File: src/rtl/mult_div_pkg.sv
// Shared opcode and state definitions for the multiply/divide unit.
// Latency: none (declarations only).
// Backpressure: not applicable.
package mult_div_pkg;

   // Operation codes on OP; 110/111 are reserved and ignored.
   localparam logic [2:0] MD_MULT  = 3'b000;
   localparam logic [2:0] MD_MULTU = 3'b001;
   localparam logic [2:0] MD_DIV   = 3'b010;
   localparam logic [2:0] MD_DIVU  = 3'b011;
   localparam logic [2:0] MD_MTHI  = 3'b100;
   localparam logic [2:0] MD_MTLO  = 3'b101;

   // Sequencer states.
   typedef enum logic [1:0] {
      S_IDLE = 2'b00,
      S_ITER = 2'b01,
      S_FIX  = 2'b10,
      S_DONE = 2'b11
   } md_state_e;

endpackage

File: src/rtl/mult_div.sv
// Iterative mult/multu/div/divu unit owning HI/LO; also executes mthi/mtlo.
// Latency: mult/div done in cycle after E33 (start at E0); mthi/mtlo/div-by-0 done in cycle after E0.
// Backpressure: start is ignored while busy or in DONE; the pipeline stalls on busy, outputs never wait.
module mult_div
   import mult_div_pkg::*;
#(
   parameter int WIDTH = 32,
   parameter int ITER  = WIDTH
) (
   input  logic             clock,
   input  logic             reset,
   input  logic             start,
   input  logic [2:0]       OP,
   input  logic [WIDTH-1:0] In1,
   input  logic [WIDTH-1:0] In2,
   output logic             busy,
   output logic             done,
   output logic             div_zero,
   output logic [WIDTH-1:0] hi,
   output logic [WIDTH-1:0] lo
);

   localparam int CW = $clog2(ITER + 1);
   localparam int DW = 2 * WIDTH;
   localparam logic [WIDTH-1:0] ONE_W = 1;
   localparam logic [DW-1:0]    ONE_D = 1;

   // Two's complement helpers.
   function automatic logic [WIDTH-1:0] neg_w(input logic [WIDTH-1:0] v);
      return ~v + ONE_W;
   endfunction

   function automatic logic [DW-1:0] neg_d(input logic [DW-1:0] v);
      return ~v + ONE_D;
   endfunction

   function automatic logic [WIDTH-1:0] mag_w(input logic [WIDTH-1:0] v, input logic sgn);
      return (sgn && v[WIDTH-1]) ? neg_w(v) : v;
   endfunction

   md_state_e        state_q, state_d;
   logic [WIDTH-1:0] hi_q, hi_d;
   logic [WIDTH-1:0] lo_q, lo_d;
   // acc holds {partial product} for mult, {remainder, quotient} for div.
   logic [DW-1:0]    acc_q, acc_d;
   // Multiplicand magnitude for mult, divisor magnitude for div.
   logic [WIDTH-1:0] opnd_q, opnd_d;
   logic [CW-1:0]    cnt_q, cnt_d;
   logic             is_div_q, is_div_d;
   logic             neg_q, neg_d_r;
   logic             rem_neg_q, rem_neg_d;
   logic             dz_q, dz_d;

   logic             sgn_op_c;
   logic             sign_xor_c;
   logic [WIDTH:0]   mul_sum_c;
   logic [DW-1:0]    mul_step_c;
   logic [WIDTH:0]   div_trial_c;
   logic [DW-1:0]    div_step_c;
   logic [DW-1:0]    prod_fix_c;

   assign sgn_op_c   = (OP == MD_MULT) || (OP == MD_DIV);
   assign sign_xor_c = In1[WIDTH-1] ^ In2[WIDTH-1];

   // Shift-add: add multiplicand into the upper half when the current multiplier bit is set.
   assign mul_sum_c  = {1'b0, acc_q[DW-1:WIDTH]} + {1'b0, opnd_q};
   assign mul_step_c = acc_q[0] ? {mul_sum_c, acc_q[WIDTH-1:1]} : {1'b0, acc_q[DW-1:1]};

   // Restoring division: trial-subtract the divisor from the shifted remainder (33 bits).
   assign div_trial_c = acc_q[DW-1:WIDTH-1] - {1'b0, opnd_q};
   assign div_step_c  = div_trial_c[WIDTH]
                      ? {acc_q[DW-2:0], 1'b0}
                      : {div_trial_c[WIDTH-1:0], acc_q[WIDTH-2:0], 1'b1};

   assign prod_fix_c = neg_q ? neg_d(acc_q) : acc_q;

   // Next-state and datapath updates for the sequencer.
   always_comb begin
      state_d   = state_q;
      hi_d      = hi_q;
      lo_d      = lo_q;
      acc_d     = acc_q;
      opnd_d    = opnd_q;
      cnt_d     = cnt_q;
      is_div_d  = is_div_q;
      neg_d_r   = neg_q;
      rem_neg_d = rem_neg_q;
      dz_d      = dz_q;

      case (state_q)
         S_IDLE: begin
            if (start) begin
               case (OP)
                  MD_MULT, MD_MULTU: begin
                     acc_d     = {{WIDTH{1'b0}}, mag_w(In2, sgn_op_c)};
                     opnd_d    = mag_w(In1, sgn_op_c);
                     neg_d_r   = sgn_op_c & sign_xor_c;
                     rem_neg_d = 1'b0;
                     is_div_d  = 1'b0;
                     cnt_d     = '0;
                     dz_d      = 1'b0;
                     state_d   = S_ITER;
                  end
                  MD_DIV, MD_DIVU: begin
                     if (In2 == '0) begin
                        // Divide by zero skips iteration and leaves HI/LO alone.
                        dz_d    = 1'b1;
                        state_d = S_DONE;
                     end else begin
                        acc_d     = {{WIDTH{1'b0}}, mag_w(In1, sgn_op_c)};
                        opnd_d    = mag_w(In2, sgn_op_c);
                        neg_d_r   = sgn_op_c & sign_xor_c;
                        rem_neg_d = sgn_op_c & In1[WIDTH-1];
                        is_div_d  = 1'b1;
                        cnt_d     = '0;
                        dz_d      = 1'b0;
                        state_d   = S_ITER;
                     end
                  end
                  MD_MTHI: begin
                     hi_d    = In1;
                     dz_d    = 1'b0;
                     state_d = S_DONE;
                  end
                  MD_MTLO: begin
                     lo_d    = In1;
                     dz_d    = 1'b0;
                     state_d = S_DONE;
                  end
                  default: begin
                  end
               endcase
            end
         end
         S_ITER: begin
            acc_d = is_div_q ? div_step_c : mul_step_c;
            cnt_d = cnt_q + CW'(1);
            if (cnt_q == CW'(ITER - 1)) begin
               state_d = S_FIX;
            end
         end
         S_FIX: begin
            if (is_div_q) begin
               lo_d = neg_q ? neg_w(acc_q[WIDTH-1:0]) : acc_q[WIDTH-1:0];
               hi_d = rem_neg_q ? neg_w(acc_q[DW-1:WIDTH]) : acc_q[DW-1:WIDTH];
            end else begin
               hi_d = prod_fix_c[DW-1:WIDTH];
               lo_d = prod_fix_c[WIDTH-1:0];
            end
            state_d = S_DONE;
         end
         S_DONE: begin
            state_d = S_IDLE;
         end
         default: begin
            state_d = S_IDLE;
         end
      endcase
   end

   // State register with synchronous reset that discards any in-flight operation.
   always_ff @(posedge clock) begin
      if (reset) begin
         state_q   <= S_IDLE;
         hi_q      <= '0;
         lo_q      <= '0;
         acc_q     <= '0;
         opnd_q    <= '0;
         cnt_q     <= '0;
         is_div_q  <= 1'b0;
         neg_q     <= 1'b0;
         rem_neg_q <= 1'b0;
         dz_q      <= 1'b0;
      end else begin
         state_q   <= state_d;
         hi_q      <= hi_d;
         lo_q      <= lo_d;
         acc_q     <= acc_d;
         opnd_q    <= opnd_d;
         cnt_q     <= cnt_d;
         is_div_q  <= is_div_d;
         neg_q     <= neg_d_r;
         rem_neg_q <= rem_neg_d;
         dz_q      <= dz_d;
      end
   end

   assign busy     = (state_q == S_ITER) || (state_q == S_FIX);
   assign done     = (state_q == S_DONE);
   assign div_zero = dz_q;
   assign hi       = hi_q;
   assign lo       = lo_q;

endmodule

File: config.mk
export PLATFORM = ihp-sg13g2
export DESIGN_NAME = mult_div
export DESIGN_NICKNAME = d
export VERILOG_FILES = /design/src/rtl/mult_div_pkg.sv /design/src/rtl/mult_div.sv
export SDC_FILE = /design/constraint.sdc
export NUM_CORES = 1
export LEC_CHECK = 0
export ABC_CLOCK_PERIOD_IN_PS = 3150
export BUFFER_PORTS_ARGS = -buffer_cell sg13g2_buf_2
export CORE_ASPECT_RATIO = 0.5
export CORE_MARGIN = 30
export CORE_UTILIZATION = 47
export CTS_CLUSTER_DIAMETER = 80
export DETAILED_ROUTE_END_ITERATION = 6
export GPL_TIMING_DRIVEN = 0
export PLACE_DENSITY_LB_ADDON = 0.15
export REMOVE_ABC_BUFFERS = 1
export SLEW_MARGIN = 30
export SYNTH_ARGS = -nofsm -noshare
export SYNTH_HDL_FRONTEND = slang
export SYNTH_SLANG_ARGS = --single-unit
File: constraint.sdc
create_clock -name clock -period 3.15 [get_ports clock]
set_clock_uncertainty 0.05 [all_clocks]
set_input_delay 0.1575 -clock clock [delete_from_list [all_inputs] [get_ports clock]]
set_output_delay 0.1575 -clock clock [all_outputs]
set_load 0.005 [all_outputs]
File: ihp-sg13g2_excerpts/config.mk
# From ihp-sg13g2/config.mk (excerpt)
# A value set with ?= is a default, which the design's own settings replace.
export DONT_USE_CELLS += \
sg13g2_lgcp_1 \
sg13g2_sighold \
sg13g2_slgcp_1 \
sg13g2_dfrbp_2
export MIN_ROUTING_LAYER    ?= Metal2
export MAX_ROUTING_LAYER    ?= Metal5
File: ihp-sg13g2_excerpts/tech.lef
# From ihp-sg13g2/lef/sg13g2_tech.lef (excerpt)
LAYER Metal2
  TYPE ROUTING ;
  DIRECTION VERTICAL ;
  PITCH 0.48 ;
  WIDTH 0.20 ;
END Metal2
LAYER Metal3
  TYPE ROUTING ;
  DIRECTION HORIZONTAL ;
  PITCH 0.42 ;
  WIDTH 0.20 ;
END Metal3
LAYER Metal4
  TYPE ROUTING ;
  DIRECTION VERTICAL ;
  PITCH 0.48 ;
  WIDTH 0.20 ;
END Metal4
LAYER Metal5
  TYPE ROUTING ;
  DIRECTION HORIZONTAL ;
  PITCH 0.42 ;
  WIDTH 0.20 ;
END Metal5
# From ihp-sg13g2/lef/sg13g2_stdcell.lef (excerpt)
SITE CoreSite
  CLASS CORE ;
  SIZE 0.48 BY 3.78 ;
END CoreSite
File: ihp-sg13g2_excerpts/setRC.tcl
# From ihp-sg13g2/setRC.tcl (excerpt)
# kohm/um and pF/um, for estimates until the routed wires are extracted.
set_layer_rc -layer Metal2 -resistance 2.53519E-03 -capacitance 1.69121E-04
set_layer_rc -layer Metal3 -resistance 1.54329E-03 -capacitance 1.82832E-04
set_layer_rc -layer Metal4 -resistance 6.31424E-04 -capacitance 1.66454E-04
set_layer_rc -layer Metal5 -resistance 6.84051E-04 -capacitance 8.57431E-05
set_wire_rc -signal -resistance 2.07259E-03 -capacitance 1.73072E-04
set_wire_rc -clock -resistance 2.48603E-03 -capacitance 1.44812E-04
File: ihp-sg13g2_excerpts/cells.lib
/* An excerpt, not the whole library; the values are those that the flow read. Cells: for some kinds
   of gate, the type with the most instances after synthesis of run 1. Some cells of the worst setup
   path after synthesis of run 1 are included. Some of that path's arcs have their delay table, with
   only the index points near the path's slews and loads. Everything else is left out. */
/* ihp-sg13g2/lib/sg13g2_stdcell_typ_1p20V_25C.lib */
library (sg13g2_stdcell_typ_1p20V_25C) {
  delay_model : table_lookup;
  capacitive_load_unit (1,pf);
  leakage_power_unit : "1pW";
  time_unit : "1ns";
  voltage_unit : "1V";
  nom_temperature : 25;
  nom_voltage : 1.2;
  operating_conditions (sg13g2_stdcell_typ_1p20V_25C) {
    process : 1;
    temperature : 25;
    voltage : 1.2;
  }
  lu_table_template (TIMING_DELAY_7x7ds1) {
    variable_1 : input_net_transition;
    variable_2 : total_output_net_capacitance;
  }
  cell (sg13g2_buf_1) {
    area : 7.2576;
    cell_leakage_power : 110.317;
    pin (X) {
      direction : "output";
      function : "A";
    }
    pin (A) {
      direction : "input";
      capacitance : 0.00226339;
      rise_capacitance : 0.00229273;
      fall_capacitance : 0.00223405;
    }
  }
  cell (sg13g2_buf_4) {
    area : 14.5152;
    pin (X) {
      direction : "output";
      function : "A";
      timing () {
        related_pin : "A";
        timing_sense : positive_unate;
        timing_type : combinational;
        cell_fall (TIMING_DELAY_7x7ds1) {
          index_1 ("0.0186, 0.0966");
          index_2 ("0.001, 0.0936");
          values ( \
            "0.0624446, 0.126646", \
            "0.0998451, 0.165055" \
          );
        }
      }
    }
    pin (A) {
      direction : "input";
      capacitance : 0.00370215;
      rise_capacitance : 0.0038592;
      fall_capacitance : 0.00354511;
    }
  }
  cell (sg13g2_dfrbpq_1) {
    area : 48.9888;
    pin (Q) {
      direction : "output";
      function : "IQ";
      timing () {
        related_pin : "CLK";
        timing_sense : non_unate;
        timing_type : rising_edge;
        cell_fall (TIMING_DELAY_7x7ds1) {
          index_1 ("0.0186, 0.0966");
          index_2 ("0.001, 0.0234");
          values ( \
            "0.154285, 0.209118", \
            "0.191894, 0.246853" \
          );
        }
      }
    }
    pin (CLK) {
      direction : "input";
      capacitance : 0.00276968;
      rise_capacitance : 0.00296935;
      fall_capacitance : 0.00253673;
    }
    pin (D) {
      direction : "input";
      capacitance : 0.00141962;
      rise_capacitance : 0.00140953;
      fall_capacitance : 0.00142972;
    }
    pin (RESET_B) {
      direction : "input";
      capacitance : 0.00508666;
      rise_capacitance : 0.00509659;
      fall_capacitance : 0.00507838;
    }
    ff (IQ,IQN) {
      clear : "RESET_B'";
      clocked_on : "CLK";
      next_state : "D";
    }
  }
  cell (sg13g2_nand2_1) {
    area : 7.2576;
    cell_leakage_power : 81.2456;
    pin (Y) {
      direction : "output";
      function : "!(A*B)";
    }
    pin (A) {
      direction : "input";
      capacitance : 0.00288593;
      rise_capacitance : 0.00292764;
      fall_capacitance : 0.00284422;
    }
    pin (B) {
      direction : "input";
      capacitance : 0.00297812;
      rise_capacitance : 0.00309603;
      fall_capacitance : 0.0028602;
    }
  }
  cell (sg13g2_nand4_1) {
    area : 10.8864;
    pin (Y) {
      direction : "output";
      function : "!(A*B*C*D)";
      timing () {
        related_pin : "B";
        timing_sense : negative_unate;
        timing_type : combinational;
        cell_fall (TIMING_DELAY_7x7ds1) {
          index_1 ("0.0966, 0.174, 0.3294");
          index_2 ("0.001, 0.0234");
          values ( \
            "0.0971045, 0.281225", \
            "0.115536, 0.311595", \
            "0.142168, 0.366828" \
          );
        }
      }
    }
    pin (A) {
      direction : "input";
      capacitance : 0.00287103;
      rise_capacitance : 0.00290247;
      fall_capacitance : 0.00283958;
    }
    pin (B) {
      direction : "input";
      capacitance : 0.00301034;
      rise_capacitance : 0.00310698;
      fall_capacitance : 0.00291369;
    }
    pin (C) {
      direction : "input";
      capacitance : 0.00302907;
      rise_capacitance : 0.00313842;
      fall_capacitance : 0.00291972;
    }
    pin (D) {
      direction : "input";
      capacitance : 0.00299934;
      rise_capacitance : 0.00312127;
      fall_capacitance : 0.00287742;
    }
  }
  cell (sg13g2_nor2_1) {
    area : 7.2576;
    cell_leakage_power : 82.9235;
    pin (Y) {
      direction : "output";
      function : "!(A+B)";
    }
    pin (A) {
      direction : "input";
      capacitance : 0.00304068;
      rise_capacitance : 0.00301218;
      fall_capacitance : 0.00306918;
    }
    pin (B) {
      direction : "input";
      capacitance : 0.00291906;
      rise_capacitance : 0.00299277;
      fall_capacitance : 0.00284534;
    }
  }
  cell (sg13g2_o21ai_1) {
    area : 9.072;
    pin (Y) {
      direction : "output";
      function : "!((A1+A2)*B1)";
      timing () {
        related_pin : "A1";
        timing_sense : negative_unate;
        timing_type : combinational;
        cell_rise (TIMING_DELAY_7x7ds1) {
          index_1 ("0.0966, 0.174");
          index_2 ("0.001, 0.0234");
          values ( \
            "0.0953483, 0.256032", \
            "0.113884, 0.283765" \
          );
        }
      }
    }
    pin (A1) {
      direction : "input";
      capacitance : 0.00337155;
      rise_capacitance : 0.00346418;
      fall_capacitance : 0.00327892;
    }
    pin (A2) {
      direction : "input";
      capacitance : 0.0033406;
      rise_capacitance : 0.00352754;
      fall_capacitance : 0.00315366;
    }
    pin (B1) {
      direction : "input";
      capacitance : 0.00320963;
      rise_capacitance : 0.00329962;
      fall_capacitance : 0.00311964;
    }
  }
}
# Word level (Yosys, flattened, before mapping)
# Cells that the tools add are included.
[op_classes]
eq_ne = 17
muxes = 39
n_bitwise = 8
n_reduce_logical = 21
n_addsub = 8
[op_table]
columns = ["op", "count"]
rows = [
  ["$mux W64", 6],
  ["$mux W32", 11],
  ["$pmux W64 S2", 2],
  ["$pmux W32 S2", 3],
  ["$add A32 B1 Y32 const B", 4],
  ["$not A32 Y32", 4],
  ["$add A64 B1 Y64 const B", 1],
  ["$not A64 Y64", 1],
  ["$add A32 B32 Y33", 1],
  ["$sub A33 B32 Y33", 1],
  ["$logic_not A32 Y1", 1],
  ["$pmux W6 S2", 2],
  ["$mux W6", 2],
  ["$reduce_and A3 Y1", 4],
  ["$pmux W1 S2", 4],
  ["$pmux W2 S4", 1],
  ["$reduce_and A4 Y1", 2],
  ["$reduce_bool A2 Y1", 4],
  ["$add A6 B1 Y6 const B", 1],
  ["$eq A3 B2 Y1 const B", 2],
  ["$eq A3 B3 Y1 const B", 2],
  ["$eq A6 B5 Y1 const B", 1],
  ["$mux W2", 3],
  ["$ne A2 B2 Y1 const B", 3],
  ["other kinds (17)", 27],
]
[totals]
ff_bits = 172
output_inout_bits = 67
wordCells = 103
inputBits = 70

# Longest topological paths before layout
# Gate-level depths: netlist of run 1.
[logic_depth]
ltp_word = 8
mapped_depth = 19

# Worst setup path after synthesis of run 1
# No wires, ideal clock.
[synth_path]
path_kind = "register -> register"
startpoint = "register acc_q[0]"
endpoint = "register hi_q[31] (netlist: hi[31])"
path_stages_with_launch = 19
path_buffers = 6
required_ps = 2976
t_arrival_ps = 2126
period_less_slack_ps = 2299
path_slack_ps = 851
cell_sequence = "dfrbpq_1 > buf_8 > or4_1 > buf_4 > nor4_2 > nand4_1 > buf_4 > nand3b_1 > buf_4 > nand2b_2 > nor4_2 > nand2b_1 > buf_8 > and3_2 > buf_8 > nand3_1 > o21ai_1 > xor2_1 > o21ai_1"
[synth_between]
elab_chain_cells = 5
[synth_rtl]
columns = ["element", "line_no", "rtl"]
rows = [
  ["start: declaration", "mult_div.sv:45", "logic [DW-1:0] acc_q, acc_d;"],
  ["start signal: assignment", "mult_div.sv:167", "acc_q <= '0;"],
  ["start signal: assignment", "mult_div.sv:178", "acc_q <= acc_d;"],
  ["$not A64 Y64", "mult_div.sv:34", "return ~v + ONE_D;"],
  ["$add A64 B1 Y64", "mult_div.sv:34", ""],
  ["$mux W64", "mult_div.sv:75", "assign prod_fix_c = neg_q ? neg_d(acc_q) : acc_q;"],
  ["$mux W32", "mult_div.sv:143", "if (is_div_q) begin"],
  ["$pmux W32 S2", "mult_div.sv:90", "case (state_q)"],
  ["end signal: assignment", "mult_div.sv:176", "hi_q <= hi_d;"],
  ["end: declaration", "mult_div.sv:42", "logic [WIDTH-1:0] hi_q, hi_d;"],
]
# Every way passes these cells.
# A chain may end at the register's enable or synchronous reset.

# Worst setup path in the final report of run 1
[layout_path]
startpoint = "input In2[0]"
endpoint = "register acc_q[52]"
[layout_between]
elab_chain_cells = 3
[layout_rtl]
columns = ["element", "line_no", "rtl"]
rows = [
  ["start: declaration", "mult_div.sv:15", "input logic [WIDTH-1:0] In2,"],
  ["$logic_not A32 Y1", "mult_div.sv:105", "if (In2 == '0) begin"],
  ["$ne A3 B3 Y1 (no source line)", "-", ""],
  ["$reduce_and A4 Y1 (no source line)", "-", ""],
]
# Every way passes these cells.

# Cells and area after synthesis of run 1, for the excerpt's cell types
[synth_cells_by_type]
columns = ["lib_cell", "count", "area_um2"]
rows = [
  ["nand2_1", 308, 2235.3],
  ["nor2_1", 266, 1930.5],
  ["buf_1", 237, 1720.1],
  ["o21ai_1", 229, 2077.5],
  ["dfrbpq_1", 172, 8426.1],
  ["nand4_1", 17, 185.1],
  ["buf_4", 16, 232.2],
  ["types not in the excerpt (29)", 1175, 13313.5],
  ["all cells", 2420, 30120.3],
]

# Slew, load and delay along the worst setup path after synthesis of run 1
# No wires, ideal clock.
[synth_launch]
path_kind = "register -> register"
launch_clock_arrival_ns = 0.0000
[synth_path_arcs]
columns = ["lib_cell", "arc", "edge_in_out", "input_slew_ns", "load_cap_pF", "arc_delay_ns", "t_out_ns"]
rows = [
  ["dfrbpq_1", "CLK to Q", "rise to fall", 0.0000, 0.0084, 0.1635, 0.1635],
  ["buf_8", "A to X", "fall to fall", 0.0358, 0.0152, 0.0763, 0.2397],
  ["or4_1", "A to X", "fall to fall", 0.0220, 0.0036, 0.1973, 0.4371],
  ["buf_4", "A to X", "fall to fall", 0.0438, 0.0145, 0.0839, 0.5210],
  ["nor4_2", "C to Y", "fall to rise", 0.0270, 0.0123, 0.1621, 0.6831],
  ["nand4_1", "B to Y", "rise to fall", 0.1656, 0.0036, 0.1356, 0.8187],
  ["buf_4", "A to X", "fall to fall", 0.0940, 0.0101, 0.1050, 0.9237],
  ["nand3b_1", "A_N to Y", "fall to fall", 0.0256, 0.0036, 0.0946, 1.0184],
  ["buf_4", "A to X", "fall to fall", 0.0626, 0.0145, 0.0930, 1.1114],
  ["nand2b_2", "A_N to Y", "fall to fall", 0.0276, 0.0104, 0.1101, 1.2215],
  ["nor4_2", "D to Y", "fall to rise", 0.0664, 0.0053, 0.1031, 1.3246],
  ["nand2b_1", "A_N to Y", "rise to rise", 0.1104, 0.0087, 0.1120, 1.4366],
  ["buf_8", "A to X", "rise to rise", 0.0554, 0.0270, 0.0839, 1.5205],
  ["and3_2", "A to X", "rise to rise", 0.0285, 0.0087, 0.1314, 1.6519],
  ["buf_8", "A to X", "rise to rise", 0.0454, 0.0119, 0.0731, 1.7250],
  ["nand3_1", "A to Y", "rise to fall", 0.0209, 0.0096, 0.0970, 1.8221],
  ["o21ai_1", "A1 to Y", "fall to rise", 0.1065, 0.0052, 0.1282, 1.9503],
  ["xor2_1", "B to X", "rise to rise", 0.0941, 0.0035, 0.1199, 2.0702],
  ["o21ai_1", "A2 to Y", "rise to fall", 0.0662, 0.0014, 0.0554, 2.1256],
]
[synth_capture]
t_arrival_ns = 2.1256
required_ns = 2.9762
path_slack_ns = 0.8506

==> results by group, run 1 <==
Timing
  – Setup tns final: 0 ns
  – RSZ-0062 raised after global routing: false
  – Crit path time final: 3.02 ns
  – Measured slew at the worst slew-check pin: 0.540 ns
  – Fin crit share: just under 100%
  – Setup WS post-layout: 0.125 ns
  – Fmax: 0.331 GHz
  – Max-fanout violation count: 1
  – Hold Violations, Final: 0
  – Hold slack: 0.0577 ns
  – Final slew viol count: 0
  – Setup violators final: 0
  – Max-Slew Margin vs Limit: just under 80%

CTS
  – Clock Latency Late Sink: 0.30 ns
  – Root cell of the clock tree: buf_16
  – CTS Buf Count: 49
  – CTS sink cnt: around 170
  – Reg clk slew, reported paths: 0.02 ns
  – CTS tree: done
  – H-Tree Depth: 5
  – Longest Clk Path Bufs: 3

Layout
  – Leading cell type in the layout, fill and taps excluded: nand2_1
  – Finished Layout Cells: 2736
  – Layout cell share with drive strength beyond 1: 8.08%
  – Final Core Density: 53.8%
  – Most frequent cells in the layout: 308 x nand2_1, 265 x nor2_1, 244 x buf_1, 229 x o21ai_1, 211 x a21oi_1
  – Antenna cells: 0
  – NumNets Final: 2796
  – Area Overhead vs Synth: 13.4%
  – Post-Layout Inst Area: around 34000 um2

Yosys
  – Mean post-synth cell area: 12.4 um2
  – Register area share after synthesis: 28.0%
  – Dominant cell type by area after synthesis: dfrbpq_1
  – FF+latch count, synth: 172
  – Synth top area share: between 20 and 30%
  – Post-synth cell types: 36
  – Synth warn: 1
  – Post-Syn Instances: about 2400
  – Largest cells by area after synthesis: dfrbpq_1 28%, nand2_1 7.4%, xnor2_1 7.3%, o21ai_1 6.9%, nor2_1 6.4%
  – Mapped cell area: ~30000 um2

Power and ir drop
  – Internal: ~6.0 mW
  – Total power: 7.97 mW
  – Sw Pwr: 1.99 mW
  – Leak: 1990 nW
  – Clock Power Share: roughly two fifths
  – Worst ir drop on vdd: 8120 uV
  – Combinational share of power: 19.1%
  – Pwr Density: 233 nW/um2
  – Register share of total power: 40.7%
  – Net Sw Frac: 25.0%

Route
  – Detailed Route WL: a little under 90000 um
  – Drt via density: 6.48
  – Routed Antenna Nets: 0
  – DR WL Metal4: 5190 um
  – Metal3 wire length: 42000 um
  – Drt pass-1 iters: 4
  – WL Metal2: 41900 um
  – Post-route DRC violation count: 0
  – Vias: 17700
  – Initial DRC Count: 1376
  – Routed len/inst: 32.7 um

Critical path
  – FF-to-FF path depth: 17
  – Worst path arrival time: 3.14 ns
  – Critical path class: input pin to flip-flop
  – Critical Path Source Type: input pin
  – CP endpoint kind: flip-flop
  – Critical path peak fanout: 8
  – Critical path required time: 3.26 ns

Floorplan
  – DIE AREA: ~100000 um2
  – Core ar.: approximately 64000 um2
  – Die Span Y: around 240 um
  – Initial Utilization: 47.4%
  – DIE WIDTH: 418 um
  – Site Rows: 47
  – N_taps: 0
  – I/O Pins: around 140

Worst hold path
  – Hold Path Class: input pin to flip-flop
  – Hold depth: 3

Global route
  – Number of global-route vias before repair: 17100
  – Largest net degree at the start of global routing: 17
  – Initial antenna violation count: 0
  – First-pass GRT wire length: between 100000 and 150000 um
  – GRT Util Overall: 11.3%
  – Grt total ovfl: 0

Place
  – Dpl ws: -1.17 ns
  – Placed Area: between 30000 and 40000 um2
  – DP Cell Count: 2662
  – PortBufs: 136
  – RePlAce Congestion: approximately 0.46
  – Post-DP HPWL: 72100 um

Run status
  – Violated checks: fanout limit
  – Status: complete, but fails checks

Flow run
  – Max-cap viol count: 0
## per-layer routing
| layer | up-vias | part of all wire, % | GRT usage, % |
|---|---|---|---|
| Metal1 | 8660 | - | - |
| Metal2 | 8285 | 47 | 26.2 |
| Metal3 | 755 | 47 | 19.4 |
| Metal4 | 35 | 5.8 | 0.105 |
| Metal5 | - | 0.52 | 0.114 |
## flip-flops by register name (all words and copies together), names as in the netlist
signal and count:
neg_q 1, is_div_q 1, state_q 2, acc_q 64, hi 32, opnd_q 32
cnt_q 6, div_zero 1, rem_neg_q 1, lo 32
## final cells by class
class / count / area (um2)
clock buffers: 49 / 2220
clock inverters: 12 / 65.3
fillers: 3768 / 29400
inverters: 90 / 490
multi-input cells: 1839 / 18500
flip-flops and latches: 172 / 8430
tie cells: 172 / 1250
repair buffers: 402 / 3230
## repair_timing
| action | in CTS | in global routing |
|---|---|---|
| hold buffers | 0 | 0 |
| resized for setup | 11 | 14 |
| setup buffers | 11 | 4 |
| cloned | 0 | 0 |
| setup endpoints to repair | 63 | 55 |
| pin swaps | 5 | 3 |
## cell usage after synthesis
cell type  instances
and3_2             1
and3_1            18
nor2_2             1
nand4_1           17
xor2_1            63
nor4_1            35
nand3_1           50
or2_1             20
and2_1            27
or3_1             17
tiehi              1
buf_1            237
nand2b_2           1
or4_1             10
a221oi_1          29
o21ai_1          229
a21oi_1          211
mux2_1            92
mux4_1             1
a22oi_1           63
nor4_2             4
nor2b_1           45
xnor2_1          151
nand3b_1          12
a21o_1            26
buf_2             51
nor2b_2            1
nand2b_1          38
dfrbpq_1         172
nand2_1          308
and4_1             6
buf_4             16
nor2_1           266
nor3_1            97
buf_8             14
inv_1             90
## path summary, 6_finish.rpt
path / slack [ns] / endpoint / start
worst max-delay path: 0.13 / acc_q[52] / In2[0]
worst min-delay path: 0.06 / rem_neg_q / OP[1]
worst max register to register: 0.20 / hi[31] / acc_q[0]
worst min register to register: 0.26 / rem_neg_q / rem_neg_q
## power by group through the flow
stage | Sequential, mW | Clock, mW | Combinational (mW)
floorplan | 3.26 | 0 | 0.873
global placement | 3.31 | 0 | 1.31
detailed placement | 3.26 | 0 | 1.45
global route | 3.25 | 3.30 | 1.66
CTS | 3.24 | 3.20 | 1.48
finish | 3.24 | 3.20 | 1.52
## critical path, stage by stage
cell	delay, ns
buf_2	0.09
nor4_2	0.20
and4_1	0.29
nand4_1	0.21
or3_1	0.23
nor4_2	0.16
nor2b_1	0.17
a21o_2	0.21
buf_2	0.16
buf_1	0.19
and2_2	0.17
buf_2	0.16
and2_2	0.18
buf_4	0.17
buf_2	0.19
a221oi_1	0.12
o21ai_1	0.06
## kinds of logic after synthesis
logic type,count (synthesis),share of synthesized area (%)
compound gates,558,18.0
xor+xnor,214,10.3
flops,172,28.0
simple gates,974,27.3
other cells,1,0.0241
mux,93,5.67
buf+inv,408,10.7
(Power assumes the default switching activity.)
==> run 2, diff against run 1 <==
--- a/config.mk
+++ b/config.mk
@@ -7,9 +7,11 @@
 export LEC_CHECK = 0
 export ABC_CLOCK_PERIOD_IN_PS = 3150
 export BUFFER_PORTS_ARGS = -buffer_cell sg13g2_buf_2
+export CELL_PAD_IN_SITES_DETAIL_PLACEMENT = 1
+export CELL_PAD_IN_SITES_GLOBAL_PLACEMENT = 2
 export CORE_ASPECT_RATIO = 0.5
 export CORE_MARGIN = 30
-export CORE_UTILIZATION = 47
+export CORE_UTILIZATION = 39
 export CTS_CLUSTER_DIAMETER = 80
 export DETAILED_ROUTE_END_ITERATION = 6
 export GPL_TIMING_DRIVEN = 0
==> constraint.sdc (replaced) <==
create_clock -name clock -period 3.15 [get_ports clock]
set_clock_uncertainty 0.05 [all_clocks]
set_input_delay 0 -clock clock [delete_from_list [all_inputs] [get_ports clock]]
set_output_delay 0 -clock clock [all_outputs]
set_load 0.005 [all_outputs]
==> run 2 against run 1 <==
Net effect:
- the flow still finishes with violations (fanout limit)
- global-route usage barely moved
- final cell count rose by 1.8%
- design area rose by 2.3%
==> results by group, run 2 (synthesis gave the netlist of run 1 again) <==
Run status
  – Status: complete, but fails checks
  – Violated checks: fanout limit

Timing
  – Max-fanout violation count: 1 (unchanged)
  – Hold slack: 0.0425 ns (-0.0152 ns)
  – Max-Slew Margin vs Limit: 66.6% (-12 points)
  – Measured slew at the worst slew-check pin: 0.838 ns (+0.297 ns)
  – Final slew viol count: 0 (unchanged)
  – Fmax: 0.339 GHz (+2.6%)
  – Setup WS post-layout: 0.203 ns (+0.0779 ns)
  – Crit path time final: 2.95 ns (-0.0779 ns)
  – Fin crit share: 93.6% (-2.5 points)
  – Setup violators final: 0 (unchanged)
  – Hold Violations, Final: 0 (unchanged)
  – RSZ-0062 raised after global routing: false

Place
  – PortBufs: 136 (unchanged)
  – Post-DP HPWL: 83100 um (+15%)
  – DP Cell Count: 2665 (+0.11%)
  – Dpl ws: -1.50 ns (-0.328 ns)
  – RePlAce Congestion: 0.460 (+0.11%)

Floorplan
  – N_taps: 0 (unchanged)
  – I/O Pins: 137 (unchanged)
  – Core ar.: 75700 um2 (+19%)
  – Initial Utilization: 39.8% (-7.6 points)
  – Site Rows: 51 (+8.5%)
  – DIE AREA: 116000 um2 (+16%)
  – DIE WIDTH: 453 um (+8.4%)
  – Die Span Y: 257 um (+7.3%)

Layout
  – Finished Layout Cells: 2785 (+1.8%)
  – Layout cell share with drive strength beyond 1: 8.55% (+0.47 points)
  – Max FFs per register: 64 (unchanged)
  – Most frequent cells in the layout: 308 x nand2_1, 266 x nor2_1, 238 x buf_1, 229 x o21ai_1, 209 x a21oi_1
  – NumNets Final: 2845 (+1.8%)
  – Largest Register: acc_q
  – Antenna cells: 0 (unchanged)
  – Filler cells: 5607 (+49%)
  – Area Overhead vs Synth: 16.0%
  – Leading cell type in the layout, fill and taps excluded: nand2_1
  – Final Core Density: 46.2% (-7.6 points)

Route
  – Drt pass-1 iters: 5 (+1)
  – Routed len/inst: 36.7 um (+12%)
  – Drt via density: 6.27 (-3.3%)
  – Initial DRC Count: 978 (-29%)
  – Post-route DRC violation count: 0 (unchanged)
  – Detailed Route WL: 102000 um (+14%)
  – Vias: 17500 (-1.6%)
  – Routed Antenna Nets: 0 (unchanged)

Global route
  – GRT Util Overall: 11.3% (about the same)
  – Initial antenna violation count: 0 (unchanged)
  – First-pass GRT wire length: 147000 um (+13%)
  – Grt total ovfl: 0 (unchanged)
  – Number of global-route vias before repair: 18200 (+6.2%)
  – Largest net degree at the start of global routing: 17 (unchanged)

CTS
  – Clock Latency Late Sink: 0.30 ns (about the same)
  – Reg clk slew, reported paths: 0.02 ns (about the same)
  – CTS sink cnt: 172 (unchanged)
  – CTS Buf Count: 49 (unchanged)
  – Longest Clk Path Bufs: 3 (unchanged)
  – CTS tree: done
  – H-Tree Depth: 5 (unchanged)
  – Root cell of the clock tree: buf_16

Critical path
  – Worst path arrival time: 3.06 ns (-0.08 ns)
  – CP endpoint kind: flip-flop
  – Crit path launch: opnd_q[0]
  – Critical path required time: 3.27 ns (about the same)
  – Critical path class: flip-flop to flip-flop
  – R2R Path Start: opnd_q[0]
  – FF-to-FF path depth: 19 (+2)
  – Critical path peak fanout: 8 (unchanged)
  – Critical Path Source Type: flip-flop

Flow run
  – Max-cap viol count: 0 (unchanged)

Power and ir drop
  – Pwr Density: 232 nW/um2 (-0.63%)
  – Total power: 8.10 mW (+1.7%)
  – Leak: 2460 nW (+23%)
  – Worst ir drop on vdd: 3950 uV (-51%)

Worst hold path
  – Hold depth: 5 (+2)
  – Hold path start: In2[7]
  – Hold Path Class: input pin to flip-flop
==> run 2: path summary, 6_finish.rpt <==
check	slack, ns	end
hold reg to reg	0.25	div_zero
hold / removal	0.04	opnd_q[7]
setup / recovery	0.20	acc_q[33]
setup reg to reg	0.20	acc_q[33]
==> run 2: critical path: stages (launching register included) <==
cell      delay [ns]
dfrbpq_1        0.26
nor2b_2         0.18
a221oi_1        0.09
buf_2           0.11
a221oi_1        0.13
buf_2           0.13
or2_1           0.11
a221oi_1        0.08
buf_2           0.13
o21ai_1         0.19
a21oi_1         0.11
o21ai_1         0.17
xnor2_1         0.13
buf_2           0.15
buf_2           0.16
buf_2           0.17
buf_2           0.17
a21oi_1         0.09
o21ai_1         0.12
a21oi_1         0.08
==> run 2: per-stage QoR <==
stage | setup TNS [ns] | instance area, um2
global placement | -160.68 | 29900
global route | 0 | 34900
finish | 0 | 34900
CTS | 0 | 34900
floorplan | -0.0686 | 28600
detailed placement | -58.08 | 31700
==> run 2: power breakdown <==
group | internal (mW) | switching [mW]
combinational | 0.604 | 1.01
sequential | 3.14 | 0.0982
clock | 2.27 | 0.977
total | 6.01 | 2.08
==> run 2: metal layers <==
layer   GRT usage, %  wire length [um]  vias to the layer above
Metal2          25.9             50500                     8274
Metal3          19.8             48900                      413
Metal5             0               140                        -
Metal1             -                 -                     8765
Metal4        0.0871              2780                        7
==> run 2: what timing repair did <==
action,4_1_cts,5_1_grt
gates resized for setup,26,17
setup buffers,11,9
pin swaps,7,8
endpoints found under the hold margin,58,0
endpoints found under the setup margin,74,51
hold buffers,43,0
==> run 2: layout make-up <==
| type | instances | area, um2 | area share [%] |
|---|---|---|---|
| tie | 172 | 1250 | 3.57 |
| multi-input combinational | 1839 | 18500 | 52.9 |
| clock inverter | 12 | 65.3 | 0.187 |
| sequential | 172 | 8430 | 24.1 |
| inverter | 90 | 492 | 1.41 |
| timing repair buffer | 451 | 4000 | 11.5 |
| clock buffer | 49 | 2220 | 6.36 |
==> run 3, diff against run 2 <==
--- a/config.mk
+++ b/config.mk
@@ -5,13 +5,14 @@
 export SDC_FILE = /design/constraint.sdc
 export NUM_CORES = 1
 export LEC_CHECK = 0
+export ABC_AREA = 1
 export ABC_CLOCK_PERIOD_IN_PS = 3150
 export BUFFER_PORTS_ARGS = -buffer_cell sg13g2_buf_2
 export CELL_PAD_IN_SITES_DETAIL_PLACEMENT = 1
 export CELL_PAD_IN_SITES_GLOBAL_PLACEMENT = 2
 export CORE_ASPECT_RATIO = 0.5
 export CORE_MARGIN = 30
-export CORE_UTILIZATION = 39
+export CORE_UTILIZATION = 37
 export CTS_CLUSTER_DIAMETER = 80
 export DETAILED_ROUTE_END_ITERATION = 6
 export GPL_TIMING_DRIVEN = 0
==> run 3 against run 2 <==
Net effect:
- the run ends with fanout limit, setup timing unresolved
- first-iteration DRC count grew 22%
- sequential power grew 5%
- global-route usage grew 0.46 points
- synthesized cell count shrank 1.0%
- critical endpoint is now hi[25]
- largest cell class unchanged
- largest power group is now sequential cells
- highest routed layer unchanged
==> results by group, run 3 <==
CTS
  – H-Tree Depth: 5 (unchanged)
  – Root cell of the clock tree: buf_16
  – CTS Buf Count: 49 (unchanged)
  – Clock Latency Late Sink: 0.31 ns (about the same)
  – Longest Clk Path Bufs: 3 (unchanged)
  – CTS sink cnt: 172 (unchanged)
  – CTS tree: done
  – Reg clk slew, reported paths: 0.02 ns (about the same)

Critical path
  – Top Family by Delay on Critical Path: simple AND/OR/NAND/NOR gates
  – CP endpoint kind: flip-flop
  – Worst path arrival time: 4.61 ns (+1.55 ns)
  – Critical path peak fanout: 4 (-4)
  – Worst path buffer plus inverter count: 10 (+3)
  – Critical path's largest stage delay: 0.25 ns (about the same)
  – Critical path's most frequent cell: nor2_2
  – CP max stage cell: nand3b_1
  – Critical Path Source Type: flip-flop
  – Critical path required time: 3.27 ns (about the same)
  – Critical path class: flip-flop to flip-flop

Global route
  – Largest net degree at the start of global routing: 17 (unchanged)
  – Initial antenna violation count: 0 (unchanged)
  – First-pass GRT wire length: 149000 um (+1.8%)
  – GRT Util Overall: 11.7% (+0.46 points)
  – Grt total ovfl: 0 (unchanged)
  – Number of global-route vias before repair: 18700 (+2.7%)

Place
  – PortBufs: 136 (unchanged)
  – RePlAce Congestion: 0.473 (+2.8%)
  – Post-DP HPWL: 78100 um (-6.0%)

Floorplan
  – Site Rows: 50 (-2.0%)
  – Core ar.: 72600 um2 (-4.1%)
  – I/O Pins: 137 (unchanged)
  – Die Span Y: 252 um (-1.7%)
  – N_taps: 0 (unchanged)
  – DIE WIDTH: 444 um (-1.9%)
  – Initial Utilization: 37.6% (-2.1 points)
  – DIE AREA: 112000 um2 (-3.6%)

Yosys
  – Top-count cell post-synth: nand2_1
  – Dominant cell type by area after synthesis: dfrbpq_1
  – Register area share after synthesis: 30.8% (+2.9 points)
  – Synth top area share: 30.8% (+2.9 points)
  – Post-synth cell types: 32 (-11%)
  – Top FF cell, synth: dfrbpq_1
  – FF+latch count, synth: 172 (unchanged)
  – Post-Syn Instances: 2395 (-1.0%)
  – Most frequent cells after synthesis: 418 x nand2_1, 347 x a21oi_1, 239 x inv_1
  – Mean post-synth cell area: 11.4 um2 (-8.3%)
  – Largest cells by area after synthesis: dfrbpq_1 31%, a21oi_1 12%, nand2_1 11%, o21ai_1 7.3%, nor2_1 5.9%
  – Mapped cell area: 27300 um2 (-9.3%)
  – Synth warn: 1 (unchanged)

Timing
  – RSZ-0062 raised after global routing: true
  – Final slew viol count: 0 (unchanged)
  – Fmax: 0.223 GHz (-34%)
  – Crit path time final: 4.49 ns (+1.54 ns)
  – Setup violators final: 145 (+145)
  – Setup WS post-layout: -1.34 ns (-1.54 ns)
  – Max-Slew Margin vs Limit: 80.8% (+14 points)
  – Measured slew at the worst slew-check pin: 0.481 ns (-0.357 ns)
  – Fin crit share: 143% (+49 points)
  – Setup tns final: -123.92 ns (-123.92 ns)
  – Max-fanout violation count: 1 (unchanged)
  – Hold Violations, Final: 0 (unchanged)

Route
  – Metal3 wire length: 49200 um (+0.66%)
  – DR WL Metal4: 5800 um (+110%)
  – Routed Antenna Nets: 0 (unchanged)
  – Detailed Route WL: 106000 um (+4.1%)
  – Post-route DRC violation count: 0 (unchanged)
  – Initial DRC Count: 1194 (+22%)
  – Vias: 18800 (+7.6%)
  – Routed len/inst: 34.3 um (-6.5%)
  – WL Metal2: 51000 um (+0.91%)
  – Drt via density: 6.06 (-3.4%)
  – Drt pass-1 iters: 5 (unchanged)

Power and ir drop
  – Clock Power Share: 34.2% (-5.9 points)
  – Pwr Density: 255 nW/um2 (+9.9%)
  – Total power: 9.49 mW (+17%)
  – Internal: 6.66 mW (+11%)
  – Worst ir drop on vdd: 9780 uV (+150%)
  – Register share of total power: 35.9% (-4.1 points)
  – Sw Pwr: 2.83 mW (+36%)
  – Combinational share of power: 29.9% (+10 points)
  – Net Sw Frac: 29.8% (+4.1 points)
  – Leak: 2100 nW (-14%)

Run status
  – Status: complete, but fails checks
  – Violated checks: fanout limit, setup timing

Layout
  – NumNets Final: 3160 (+11%)
  – Filler cells: 5472 (-2.4%)
  – Leading cell type in the layout, fill and taps excluded: buf_1
  – Max FFs per register: 64 (unchanged)
  – Largest Register: acc_q
  – Final Core Density: 51.3% (+5.2 points)
  – Antenna cells: 0 (unchanged)
  – Layout cell share with drive strength beyond 1: 16.5% (+7.9 points)
  – Area Overhead vs Synth: 36.4%
  – Most frequent cells in the layout: 439 x buf_1, 344 x nand2_1, 289 x a21oi_1, 232 x inv_1, 219 x o21ai_1

Worst hold path
  – Hold Path Class: input pin to flip-flop

Flow run
  – Max-cap viol count: 0 (unchanged)
[run 3: cell count changes in the layout (fill, tap and decap cells not counted), sizes merged, moves of 75 or more]
| cell | previous run | this run |
|---|---|---|
| a21oi | 211 | 354 |
| nand3 | 50 | 160 |
| xnor2 | 151 | 76 |
| mux2 | 92 | 2 |
| nand2 | 308 | 430 |
| inv | 102 | 265 |
| buf | 457 | 704 |
[run 3: repair_timing]
| action | in CTS | in global routing |
|---|---|---|
| hold buffers | 25 | 1 |
| pin swaps | 23 | 88 |
| resized for setup | 136 | 272 |
| hold endpoints to repair | 23 | 1 |
| setup buffers | 197 | 197 |
| endpoints found under the setup margin | 146 | 148 |
[run 3: area by class of cell]
| class | count | area (um2) | area share (%) |
|---|---|---|---|
| Clock inverter | 12 | 65.3 | 0.175 |
| Clock buffer | 49 | 2220 | 5.97 |
| Timing Repair Buffer | 681 | 7210 | 19.4 |
| Inverter | 253 | 1500 | 4.03 |
| Multi-Input combinational cell | 1761 | 16600 | 44.5 |
| Sequential cell | 172 | 8440 | 22.6 |
| Tie cell | 172 | 1250 | 3.35 |
[run 3: worst register-to-register path: cells and delay by family, from the launching register on]
family                 cells  stage delay, ns
flip-flops                 1            0.19
AND/OR/NAND/NOR           31            2.85
AO/OA/AOI/OAI              7            0.70
buffers and inverters     10            0.55
[run 3: power by group through the flow]
stage,registers [mW],clock network (mW),logic [mW]
after floorplan,3.39,0,1.29
after global placement,3.47,0,1.94
after detailed placement,3.42,0,2.10
after CTS,3.40,3.25,2.28
after global routing,3.43,3.35,3.08
final,3.41,3.24,2.84
[run 3: cell families after synthesis]
logic type	Yosys count	synth area share (%)
simple gates	991	29.4
buf+inv	461	11.2
flops	172	30.8
other cells	1	0.0266
compound gates	671	23.2
mux	2	0.133
xor+xnor	97	5.15
[run 3: path summary, 6_finish.rpt]
path	from	to	slack, ns	cells past startpoint
worst max-delay path	acc_q[0]	hi[25]	-1.34	48
worst min-delay path	In2[2]	opnd_q[2]	0.05	5
worst max register to register	acc_q[0]	hi[25]	-1.34	48
worst min register to register	cnt_q[5]	cnt_q[5]	0.26	2
[run 3: layer usage]
| layer | vias to the layer above | part of all wire (%) | track usage [%] |
|---|---|---|---|
| Metal1 | 9221 | - | - |
| Metal5 | - | 0.47 | 0.0512 |
| Metal4 | 26 | 5.4 | 1.04 |
| Metal3 | 667 | 46 | 20.4 |
| Metal2 | 8866 | 48 | 26.0 |
[run 3: per-stage QoR]
step	hold slack [ns]	instances	setup slack [ns]	area [um2]
floorplan	-0.000103	2358	-1.49	26900
global placement	0.179	2494	-4.15	28100
detailed placement	0.176	2704	-2.08	29700
CTS	0.00118	2986	-1.51	34500
global route	0.0260	3100	-1.69	37300
finish	0.0465	3100	-1.34	37300
